**src/rtl/c432_irq_pkg.sv**
```systemverilog
// Shared constants, bank/state encodings and helpers for the c432 interrupt sequencer.
package c432_irq_pkg;

    localparam int NUM_CH = 9;

    typedef enum logic [1:0] {
        BANK_NONE = 2'd0,
        BANK_A    = 2'd1,
        BANK_B    = 2'd2,
        BANK_C    = 2'd3
    } bank_t;

    typedef enum logic {
        ST_IDLE  = 1'b0,
        ST_SERVE = 1'b1
    } state_t;

    // One-hot channel mask; out-of-range indices yield an empty mask.
    function automatic logic [NUM_CH-1:0] ch_onehot(input logic [3:0] ch);
        logic [NUM_CH-1:0] oh;
        oh = {NUM_CH{1'b0}};
        if (ch < 4'(NUM_CH)) begin
            oh[ch] = 1'b1;
        end else begin
            oh = {NUM_CH{1'b0}};
        end
        return oh;
    endfunction

endpackage

```
**src/rtl/c432_prio_pick.sv**
```systemverilog
// Fixed-priority picker: bank A > B > C, then lowest channel index inside the winning bank.
module c432_prio_pick
    import c432_irq_pkg::*;
(
    input  logic [NUM_CH-1:0] elig_a,
    input  logic [NUM_CH-1:0] elig_b,
    input  logic [NUM_CH-1:0] elig_c,
    output logic              any,
    output bank_t             bank,
    output logic [3:0]        chan
);

    logic [NUM_CH-1:0] vec_s;

    // Bank selection followed by lowest-set-bit search on the chosen vector
    always_comb begin
        vec_s = {NUM_CH{1'b0}};
        bank  = BANK_NONE;
        chan  = 4'd0;
        if (|elig_a) begin
            vec_s = elig_a;
            bank  = BANK_A;
        end else if (|elig_b) begin
            vec_s = elig_b;
            bank  = BANK_B;
        end else if (|elig_c) begin
            vec_s = elig_c;
            bank  = BANK_C;
        end else begin
            vec_s = {NUM_CH{1'b0}};
            bank  = BANK_NONE;
        end
        any = |vec_s;
        for (int i = NUM_CH - 1; i >= 0; i--) begin
            if (vec_s[i]) begin
                chan = 4'(i);
            end else begin
                chan = chan;
            end
        end
    end

endmodule

```
**src/rtl/c432_irq_sequencer.sv**
```systemverilog
// Three-bank interrupt sequencer: latches requests, grants one at a time, holds until ack.
// Optional grant timeout is enabled by defining IRQ_TIMEOUT_EN.
module c432_irq_sequencer
    import c432_irq_pkg::*;
#(
    parameter int TIMEOUT_CYCLES = 16
) (
    input  logic              clk,
    input  logic              rst_n,
    input  logic [NUM_CH-1:0] e_in,
    input  logic [NUM_CH-1:0] a_in,
    input  logic [NUM_CH-1:0] b_in,
    input  logic [NUM_CH-1:0] c_in,
    output logic              pa_out,
    output logic              pb_out,
    output logic              pc_out,
    output logic              irq_valid,
    output logic [1:0]        irq_bank,
    output logic [3:0]        chan_out,
    input  logic              irq_ack
`ifdef IRQ_TIMEOUT_EN
    ,
    output logic              timeout_err
`endif
);

    logic [NUM_CH-1:0] pend_a_r, pend_b_r, pend_c_r;
    logic [NUM_CH-1:0] e_r;
    logic [NUM_CH-1:0] elig_a_s, elig_b_s, elig_c_s;
    logic [NUM_CH-1:0] clr_a_s, clr_b_s, clr_c_s;
    logic              pa_r, pb_r, pc_r;
    logic              pick_any_s;
    bank_t             pick_bank_s;
    logic [3:0]        pick_chan_s;
    state_t            state_r, state_s;
    logic              valid_r, valid_s;
    bank_t             bank_r, bank_s;
    logic [3:0]        chan_r, chan_s;
    logic              done_s, tmo_s, tmo_hit_s;

    // Enable is registered so enabling a pending bit grants two cycles later, like a new request.
    assign elig_a_s = pend_a_r & e_r;
    assign elig_b_s = pend_b_r & e_r;
    assign elig_c_s = pend_c_r & e_r;

    c432_prio_pick u_pick (
        .elig_a (elig_a_s),
        .elig_b (elig_b_s),
        .elig_c (elig_c_s),
        .any    (pick_any_s),
        .bank   (pick_bank_s),
        .chan   (pick_chan_s)
    );

`ifdef IRQ_TIMEOUT_EN
    localparam int CNT_W = $clog2(TIMEOUT_CYCLES + 1);
    logic [CNT_W-1:0] tmo_cnt_r;
    logic             timeout_err_r;

    assign tmo_hit_s   = (tmo_cnt_r == CNT_W'(TIMEOUT_CYCLES - 1));
    assign timeout_err = timeout_err_r;

    // Grant age counter and timeout pulse
    always_ff @(posedge clk or negedge rst_n) begin
        if (!rst_n) begin
            tmo_cnt_r     <= {CNT_W{1'b0}};
            timeout_err_r <= 1'b0;
        end else begin
            if (state_r == ST_SERVE && state_s == ST_SERVE) begin
                tmo_cnt_r <= tmo_cnt_r + CNT_W'(1);
            end else begin
                tmo_cnt_r <= {CNT_W{1'b0}};
            end
            timeout_err_r <= tmo_s;
        end
    end
`else
    assign tmo_hit_s = 1'b0;
`endif

    // Next-state and next-grant logic; ack outranks timeout
    always_comb begin
        state_s = state_r;
        valid_s = valid_r;
        bank_s  = bank_r;
        chan_s  = chan_r;
        done_s  = 1'b0;
        tmo_s   = 1'b0;
        case (state_r)
            ST_IDLE: begin
                if (pick_any_s) begin
                    state_s = ST_SERVE;
                    valid_s = 1'b1;
                    bank_s  = pick_bank_s;
                    chan_s  = pick_chan_s;
                end else begin
                    valid_s = 1'b0;
                    bank_s  = BANK_NONE;
                    chan_s  = 4'd0;
                end
            end
            ST_SERVE: begin
                if (irq_ack) begin
                    done_s = 1'b1;
                end else if (tmo_hit_s) begin
                    done_s = 1'b1;
                    tmo_s  = 1'b1;
                end else begin
                    done_s = 1'b0;
                end
                if (done_s) begin
                    state_s = ST_IDLE;
                    valid_s = 1'b0;
                    bank_s  = BANK_NONE;
                    chan_s  = 4'd0;
                end else begin
                    state_s = ST_SERVE;
                end
            end
            default: begin
                state_s = ST_IDLE;
                valid_s = 1'b0;
                bank_s  = BANK_NONE;
                chan_s  = 4'd0;
            end
        endcase
    end

    // Clear mask for the granted bit when the grant is released
    always_comb begin
        clr_a_s = {NUM_CH{1'b0}};
        clr_b_s = {NUM_CH{1'b0}};
        clr_c_s = {NUM_CH{1'b0}};
        if (done_s) begin
            case (bank_r)
                BANK_A:  clr_a_s = ch_onehot(chan_r);
                BANK_B:  clr_b_s = ch_onehot(chan_r);
                BANK_C:  clr_c_s = ch_onehot(chan_r);
                default: clr_a_s = {NUM_CH{1'b0}};
            endcase
        end else begin
            clr_a_s = {NUM_CH{1'b0}};
        end
    end

    // Pending bits (new requests win over clears), enable sample and pending flags
    always_ff @(posedge clk or negedge rst_n) begin
        if (!rst_n) begin
            pend_a_r <= {NUM_CH{1'b0}};
            pend_b_r <= {NUM_CH{1'b0}};
            pend_c_r <= {NUM_CH{1'b0}};
            e_r      <= {NUM_CH{1'b0}};
            pa_r     <= 1'b0;
            pb_r     <= 1'b0;
            pc_r     <= 1'b0;
        end else begin
            pend_a_r <= (pend_a_r & ~clr_a_s) | a_in;
            pend_b_r <= (pend_b_r & ~clr_b_s) | b_in;
            pend_c_r <= (pend_c_r & ~clr_c_s) | c_in;
            e_r      <= e_in;
            pa_r     <= |elig_a_s;
            pb_r     <= |elig_b_s;
            pc_r     <= |elig_c_s;
        end
    end

    // FSM state and registered grant outputs
    always_ff @(posedge clk or negedge rst_n) begin
        if (!rst_n) begin
            state_r <= ST_IDLE;
            valid_r <= 1'b0;
            bank_r  <= BANK_NONE;
            chan_r  <= 4'd0;
        end else begin
            state_r <= state_s;
            valid_r <= valid_s;
            bank_r  <= bank_s;
            chan_r  <= chan_s;
        end
    end

    assign pa_out    = pa_r;
    assign pb_out    = pb_r;
    assign pc_out    = pc_r;
    assign irq_valid = valid_r;
    assign irq_bank  = bank_r;
    assign chan_out  = chan_r;

endmodule

```
**config.mk**
```make
export PLATFORM = asap7
export DESIGN_NAME = c432_irq_sequencer
export DESIGN_NICKNAME = d
export VERILOG_FILES = /design/src/rtl/c432_irq_pkg.sv /design/src/rtl/c432_prio_pick.sv /design/src/rtl/c432_irq_sequencer.sv
export SDC_FILE = /design/constraint.sdc
export NUM_CORES = 1
export LEC_CHECK = 0
export ABC_AREA = 0
export BUFFER_PORTS_ARGS = -buffer_cell BUFx3_ASAP7_75t_R
export CAP_MARGIN = 5
export CORE_UTILIZATION = 57
export CORNER = WC
export CTS_CLUSTER_SIZE = 10
export DETAILED_ROUTE_END_ITERATION = 7
export PLACE_DENSITY = 0.88
export SYNTH_ARGS = -nofsm -noshare
export SYNTH_HDL_FRONTEND = slang
export SYNTH_SLANG_ARGS = --single-unit
```
**constraint.sdc**
```tcl
# times in ps, capacitances in fF
create_clock -name clk -period 643 [get_ports clk]
set_clock_uncertainty 15 [all_clocks]
set_input_delay 64.3 -clock clk [delete_from_list [all_inputs] [get_ports clk]]
set_output_delay 64.3 -clock clk [all_outputs]
set_load 3 [all_outputs]
```
Yosys cells after proc, flatten, opt, wreduce, memory -nomap -nowiden
Index checks and enable logic that the tools add are counted.
Operators by class
  magnitude comparators: 3
  equality and inequality tests: 4
  mux-type cells: 38
  bitwise logic cells: 13
  reduce and logical (&&, ||, !) cells: 5
Operator list (number)
  9-bit 2-to-1 mux: 10
  9-bit bitwise AND: 6
  4-bit 2-to-1 mux: 11
  9-bit OR reduction: 4
  9-bit NOT: 3
  9-bit OR: 3
  2-bit 2-to-1 mux: 5
  4-bit one-hot mux with 2 select lines: 1
  1-bit 2-to-1 mux: 7
  4-bit by 5-bit < comparator with 1-bit output, second input constant: 1
  1-bit demux with 4-bit select: 1
  2-bit equality test, second input constant: 2
  4-bit by 1-bit greater-or-equal comparator with 1-bit output, second input constant: 1
  4-bit < comparator, second input constant: 1
  1-bit one-hot mux with 2 select lines: 2
  2-bit one-hot mux with 2 select lines: 1
  2-bit by 1-bit equality test with 1-bit output, second input constant: 1
  2-bit by 1-bit != test with 1-bit output, second input constant: 1
  1-bit logical AND: 1
  1-bit NOT: 1
Storage, ports and cells
  register bits after elaboration: 47
  logic and storage cells: 74

Longest topological paths before layout
Gate-level depths: netlist (run 1).
  depth after elaboration: 16
  gate-level depth with buffers: 10
  mapped depth without buffers: 7

Modules after synthesis
From an unflattened synthesis (run 1), not the netlist that was laid out.
Unflattened totals
  cells, all modules: 249
  area, all modules: 37.441 um2
Modules (own cells, without submodules)
  c432_irq_sequencer: times used 1, cells an instance 184, area each 30.385 um2, sequential area each 17.817 um2
  c432_prio_pick: times used 1, cells an instance 65, area each 7.057 um2, sequential area each 0.000 um2

Worst setup path before layout (run 1)
Ideal clock, no wire load.
  kind: register to register
  start point: register e_r[6]
  end point: register bank_r[1], in the netlist irq_bank[1]
  library setup time: 11.2 ps
  data arrival time: 511.3 ps
  slack: 105.6 ps
  stages on the path, launching flop included: 11
  path buffers: 3
  clock period less this slack: 537.4 ps
  cell sequence: DFFASRHQNx1 > BUFx6f > OA222x2 > AND4x2 > BUFx12f > AO21x1 > OR3x1 > OR4x1 > AO21x1 > AO32x1 > BUFx2
Between the ends
  word-level cells in the longest chain between the ends: 8
Ends and longest elaborated chain
  start, declared: line c432_irq_sequencer.sv:28  | logic [NUM_CH-1:0] e_r;
  start signal, assigned: line c432_irq_sequencer.sv:152  | e_r <= {NUM_CH{1'b0}};
  start signal, assigned: line c432_irq_sequencer.sv:160  | e_r <= e_in;
  9-bit bitwise AND: line c432_irq_sequencer.sv:44  | assign elig_c_s = pend_c_r & e_r;
  9-bit OR reduction: line c432_prio_pick.sv:26  | end else if (|elig_c) begin
  9-bit 2-to-1 mux: line c432_prio_pick.sv:26
  9-bit 2-to-1 mux: line c432_prio_pick.sv:23  | end else if (|elig_b) begin
  9-bit 2-to-1 mux: line c432_prio_pick.sv:20  | if (|elig_a) begin
  9-bit OR reduction: line c432_prio_pick.sv:33  | any = |vec_s;
  2-bit 2-to-1 mux *: line c432_irq_sequencer.sv:91  | if (pick_any_s) begin
  2-bit one-hot mux with 2 select lines *: line c432_irq_sequencer.sv:89  | case (state_r)
  end signal, assigned: line c432_irq_sequencer.sv:177  | bank_r <= bank_s;
  end, declared: line c432_irq_sequencer.sv:37  | bank_t bank_r, bank_s;
Mark *: on every way between the ends. The rest lies on a longest branch, timed or not.
A chain may end at the register's enable or synchronous reset.

Final worst setup path (run 1)
  start point: register e_r[0]
  end point: register chan_r[3], in the netlist chan_out[3]
Between the ends
  word-level cells in the longest chain between the ends: 16
Ends and longest elaborated chain
  9-bit bitwise AND: line c432_irq_sequencer.sv:44
  9-bit OR reduction: line c432_prio_pick.sv:26
  9-bit 2-to-1 mux: line c432_prio_pick.sv:26
  9-bit 2-to-1 mux: line c432_prio_pick.sv:23
  9-bit 2-to-1 mux *: line c432_prio_pick.sv:20
  4-bit 2-to-1 mux (9 in a row): line c432_prio_pick.sv:35  | if (vec_s[i]) begin
  4-bit 2-to-1 mux *: line c432_irq_sequencer.sv:91
  4-bit one-hot mux with 2 select lines *: line c432_irq_sequencer.sv:89
  end signal, assigned: line c432_irq_sequencer.sv:178  | chan_r <= chan_s;
  end, declared: line c432_irq_sequencer.sv:38  | logic [3:0] chan_r, chan_s;
Marks and branches as above.

==> flow_summary_export.csv, run 1 <==
group,metric,value,unit
route,vias,2924,
route,wl_m4,107,um
critical_path,crit_required,682,ps
cts,postCtsSetupRepairBufs,0,
place,dp_slack,93.2,ps
cts,cts_inserted_buffers,5,
grt,grt_pass1_wl,1310,um
sta,final.setup.worst_slack,82.0,ps
sta,hold-worst-slack,4.96,ps
critical_path,crit_top_cell,"OR4x1",
worst_hold_path,hp-class,"input pin to flip-flop",
sta,layout_worst_path_cycle_share,87.2,%
sta,finalHoldViolations,0,
pwr,power.leakage,483,nW
floorplanning,boundaryPins,49,
layout,finalInstanceArea,48.6,um^2
grt,grt_usage,10.4,%
synth,yosysWarningCount,1,
place,dp.cells,381,
synth,syn_inst,236,
route,wl_m2,257,um
sta,fmax,1780,MHz
critical_path,crit_arrival,600,ps
floorplanning,start_util,59.3,%
status,status,"completed",
critical_path,crit_chain,"OA222x2 > AND4x2 > AO21x1 > OR3x1 > OR4x1 > OR4x1 > OAI21x1",
cts,worstSkewPairLatency,85,ps
floorplanning,die-area,101,um^2
synth,avgSynthCellArea,0.157,um^2
floorplanning,core.rowCount,29,
cts,hold_buffers,46,
sta,max_slew.worst_pin.slew,210,ps
layout,areaGrowthSynthToFinish,30.9,%
route,route.m3.wl,418,um
grt,grt_overflow,0,
route,drtIter0Drc,65,
cts,cts_buffer_depth,2,
critical_path,cp-start-kind,"flip-flop",
cts,tritoncts,"built",
critical_path,critPathMaxStageDelay,126,ps
sta,drv_slew,0,
pwr,total_power,0.151,mW
floorplanning,fp.dieW,10.1,um
critical_path,path_delay_family,"simple AND/OR/NAND/NOR gates",
route,wire_per_inst,1.85,um
sta,fin_crit,561,ps
route,postRouteAntennaNets,0,
cts,cts_resized,0,
cts,clkTransAtPathRegs,63,ps
pwr,peakVddDrop,0.763,mV
cts,htree_levels,2,
place,dpl.hpwl,594,um
layout,nets,420,
sta,rsz0062_at_grt,"no",
sta,fin_tns_setup,0,ps
critical_path,rrSetupSlack,82,ps
route,wl,815,um
critical_path,worst-path-buf-inv,0,
synth,synth_area,37.1,um^2
route,post_drt_via_cell_ratio,6.65,
pwr,power_density,3120,nW/um^2
place,gp_congestion,0.598,
place,placed_cell_area,44.1,um^2
grt,grt_pass1_vias,2782,
cts,cts_sinks,47,
synth,synth_seq_area_share,48.1,%
critical_path,crit_slowest_cell,"DFFASRHQNx1",
layout,utilization,77.6,%
critical_path,endpoint_kind,"flip-flop",
synth,synth_area_leaders,"DFFASRHQNx1, AOI21x1, OR2x2, OA22x2, AO21x1",
place,portBuffers,48,
sta,slew_headroom,34.5,%
route,first_pass_iters,4,
synth,synthDistinctLibCells,33,
layout,antenna_cells,0,
synth,yosysTopAreaCell,"DFFASRHQNx1",
run,maxCapViolCount,0,
cts,clockRootBuffer,"BUFx2",
synth,ys_seq_elements,47,
synth,synth_top_area_share,48.1,%
floorplanning,die-height,10.1,um
critical_path,path_max_fanout,9,
floorplanning,core,62.6,um^2
route,drcViolationCount,0,
grt,grt_max_degree,48,
layout,layout-drive-gt1-share,44.8,%
layout,fin_cells,440,
critical_path,critical_path_class,"flip-flop to flip-flop",
sta,setup_viol_count_final,0,
==> layout make-up <==
type | instances | area, um^2
sequential | 47 | 17.8
multi-input combinational | 157 | 17.1
fill | 286 | 14.0
timing repair buffer | 101 | 8.06
tie | 47 | 2.06
tap | 58 | 1.69
inverter | 22 | 1.14
clock buffer | 8 | 0.714
==> path summary, 6_finish.rpt <==
path | start | end | cells past startpoint
max | e_r[0]$_DFF_PN0_ | chan_out[3]$_DFFE_PN0P_ | 7
min | c_in[1] | pend_c_r[1]$_DFF_PN0_ | 3
max reg2reg | e_r[0]$_DFF_PN0_ | chan_out[3]$_DFFE_PN0P_ | 7
min reg2reg | irq_valid$_DFFE_PN0P_ | irq_valid$_DFFE_PN0P_ | 2
max in group asynchronous | rst_n | chan_out[0]$_DFFE_PN0P_ | 2
min in group asynchronous | rst_n | pend_c_r[3]$_DFF_PN0_ | 2
==> cells in the mapped netlist (all sizes together) <==
cell	number
DFFASRHQN	47
OR2	29
AOI21	25
INV	22
AO21	12
NOR2	12
OA22	11
BUF	9
AND4	8
AND3	7
NAND2	7
OAI21	7
AND2	5
AO32	5
OR4	5
OA21	4
OA31	4
OA222	3
OAI22	3
OR3	3
AND5	2
AO22	2
AO222	1
NOR3	1
OA211	1
TIEHI	1
==> power breakdown <==
group          internal [mW]  switching (mW)  total [mW]
sequential            0.0635         0.00689      0.0705
combinational         0.0215          0.0251      0.0470
clock                 0.0137          0.0202      0.0339
total                 0.0987          0.0522       0.151
==> state kept, by name, summed over array words and instances (netlist names) <==
| signal | count |
|---|---|
| e_r | 9 |
| pend_a_r | 9 |
| pend_b_r | 9 |
| pend_c_r | 9 |
| chan_out | 4 |
| irq_bank | 2 |
| irq_valid | 1 |
| pa_out | 1 |
| pb_out | 1 |
| pc_out | 1 |
| state_r | 1 |
==> cells in the final DEF (no fill, tap or decap), types with 4 or more instances in the layout <==
cell type and count:
AND4x1 7, AO21x1 12, OR2x2 29, AO32x1 5
OAI21x1 7, TIEHIx1 47, AOI21x1 25, OR4x1 5
BUFx3 48, INVx1 20, OA31x2 4, NAND2x1 6
OA21x2 4, DFFASRHQNx1 47, BUFx2 60, AND3x1 7
NOR2x1 12, OA22x2 11, AND2x2 5
==> worst min-delay path: stages <==
cell and delay [ps]:
BUFx2 23, BUFx3 25, AO21x1 27
==> routing by layer <==
metal  global-route usage, %  up-vias  share of wire (%)
M2                      21.6     1556                 32
M4                      3.45       36                 13
M7                         0        -                  0
M3                      22.6      250                 51
M1                         -     1082                  -
M6                         0        0                  0
M5                      3.09        0                3.9
==> logic make-up after synthesis <==
kind of cell	Yosys count	synth area share, %
and+or+nand+nor	79	19.7
buffers and inverters	31	5.78
DFF	47	48.1
AOI/OAI and AO/OA	78	26.3
other	1	0.118
Power figures use the tool's default switching activity.
==> run 2, diff against run 1 <==
--- a/config.mk
+++ b/config.mk
@@ -10,6 +10,7 @@
 export CAP_MARGIN = 5
 export CORE_UTILIZATION = 57
 export CORNER = WC
+export CTS_BUF_LIST = BUFx4_ASAP7_75t_R BUFx8_ASAP7_75t_R BUFx16f_ASAP7_75t_R
 export CTS_CLUSTER_SIZE = 10
 export DETAILED_ROUTE_END_ITERATION = 7
 export PLACE_DENSITY = 0.88
==> flow_summary_export.csv, run 2 (synthesis results as in run 1) <==
group,metric,value,unit
grt,grt_pass1_vias,2792,
critical_path,reg2reg_depth,7,
critical_path,rrSetupSlack,88,ps
worst_hold_path,worstHoldPathCells,3,
grt,grt_max_degree,48,
floorplanning,core.rowCount,29,
sta,fin_crit,555,ps
layout,layout-drive-gt1-share,44.0,%
place,placed_cell_area,44.1,um^2
route,drcViolationCount,0,
place,portBuffers,48,
cts,cts_resized,0,
cts,cts_inserted_buffers,5,
layout,antenna_cells,0,
cts,tritoncts,"built",
cts,worstSkewPairLatency,83,ps
sta,hold-worst-slack,10.0,ps
critical_path,cp-start-kind,"flip-flop",
critical_path,path_max_fanout,9,
critical_path,crit_required,678,ps
route,vias,2935,
place,gp_congestion,0.598,
run,maxCapViolCount,0,
sta,layout_worst_path_cycle_share,86.3,%
floorplanning,die-height,10.1,um
route,wire_per_inst,1.90,um
route,drtIter0Drc,67,
floorplanning,die-area,101,um^2
sta,setup_viol_count_final,0,
worst_hold_path,hp-class,"input pin to flip-flop",
sta,max_slew.worst_pin.slew,208,ps
worst_hold_path,min_to,"chan_out[1]$_DFFE_PN0P_",
layout,nets,415,
critical_path,reg2reg_from,"e_r[0]$_DFF_PN0_",
floorplanning,fp.dieW,10.1,um
route,wl,825,um
floorplanning,core,62.6,um^2
grt,grt_pass1_wl,1330,um
sta,rsz0062_at_grt,"no",
layout,n_fill_cell,295,
route,first_pass_iters,2,
sta,fmax,1800,MHz
layout,final_cell_mix,"BUFx2, BUFx3, DFFASRHQNx1, TIEHIx1, OR2x2",
critical_path,critical_path_class,"flip-flop to flip-flop",
route,post_drt_via_cell_ratio,6.75,
cts,cts_buffer_depth,2,
route,postRouteAntennaNets,0,
grt,grt_overflow,0,
critical_path,endpoint_kind,"flip-flop",
pwr,power.leakage,480,nW
place,dp.cells,381,
cts,clockRootBuffer,"BUFx4",
floorplanning,boundaryPins,49,
sta,finalHoldViolations,0,
floorplanning,start_util,59.3,%
place,dpl.hpwl,594,um
sta,fin_tns_setup,0,ps
cts,hold_buffers,46,
cts,cts_sinks,47,
status,status,"completed",
sta,drv_slew,0,
critical_path,r2r_end,"chan_out[3]$_DFFE_PN0P_",
layout,finalInstanceArea,48.2,um^2
critical_path,crit_arrival,590,ps
layout,fin_cells,435,
cts,htree_levels,2,
pwr,peakVddDrop,0.924,mV
grt,grt_usage,10.6,%
worst_hold_path,hp-start,"irq_ack",
cts,postCtsSetupRepairBufs,0,
pwr,total_power,0.153,mW
pwr,power_density,3180,nW/um^2
sta,slew_headroom,34.9,%
layout,areaGrowthSynthToFinish,30.1,%
cts,clkTransAtPathRegs,39,ps
-- run 2: cell types whose count changed in the layout (fill, tap and decap cells not counted), sizes merged --
cell,before,now
BUF,109,103
INV,22,23
-- run 2: layer usage --
metal  GRT usage [%]  wire length [um]
M2              22.2               263
M3              23.1               429
M4              3.20               104
M5              2.75                27
M6                 0                 0
M7                 0                 0
-- run 2: worst max-delay path by stage --
stage,endpoint,cells past startpoint,start,slack (ps)
2_1_floorplan,irq_bank[1]$_DFFE_PN0P_,10,e_r[6]$_DFF_PN0_,106
3_3_place_gp,chan_out[3]$_DFFE_PN0P_,7,e_r[0]$_DFF_PN0_,100
3_5_place_dp,chan_out[3]$_DFFE_PN0P_,7,e_r[0]$_DFF_PN0_,93
4_1_cts,chan_out[3]$_DFFE_PN0P_,7,e_r[0]$_DFF_PN0_,89
5_1_grt,chan_out[3]$_DFFE_PN0P_,7,e_r[0]$_DFF_PN0_,77
6_report,chan_out[3]$_DFFE_PN0P_,7,e_r[0]$_DFF_PN0_,88
-- run 2: layout make-up --
| type | count | area [um^2] | share of cell area, % |
|---|---|---|---|
| sequential | 47 | 17.8 | 36.9 |
| multi-input combinational | 157 | 17.1 | 35.4 |
| timing repair buffer | 96 | 7.70 | 16.0 |
| tie | 47 | 2.06 | 4.26 |
| tap | 58 | 1.69 | 3.51 |
| inverter | 22 | 1.14 | 2.36 |
| clock buffer | 7 | 0.714 | 1.48 |
| clock inverter | 1 | 0.0583 | 0.121 |
-- run 2: per-stage QoR --
step	utilization [%]	worst slack (ps)
floorplan	-	106
global placement	70.5	100
detailed placement	70.5	93.2
CTS	77.1	89.4
global route	77.1	76.7
finish	77.1	88.3
-- run 2: where the power goes --
group | switching (mW) | internal, mW | leakage (nW)
clock network | 0.0205 | 0.0157 | 12.3
logic | 0.0250 | 0.0212 | 335
registers | 0.00701 | 0.0636 | 133
total | 0.0525 | 0.100 | 480
-- run 2: worst max-delay path, stage by stage (launching register included) --
cell         delay [ps]
DFFASRHQNx1         120
OA222x2              73
AND4x2               62
AO21x1               48
OR3x1                58
OR4x1                64
OR4x1                66
OAI21x1              15
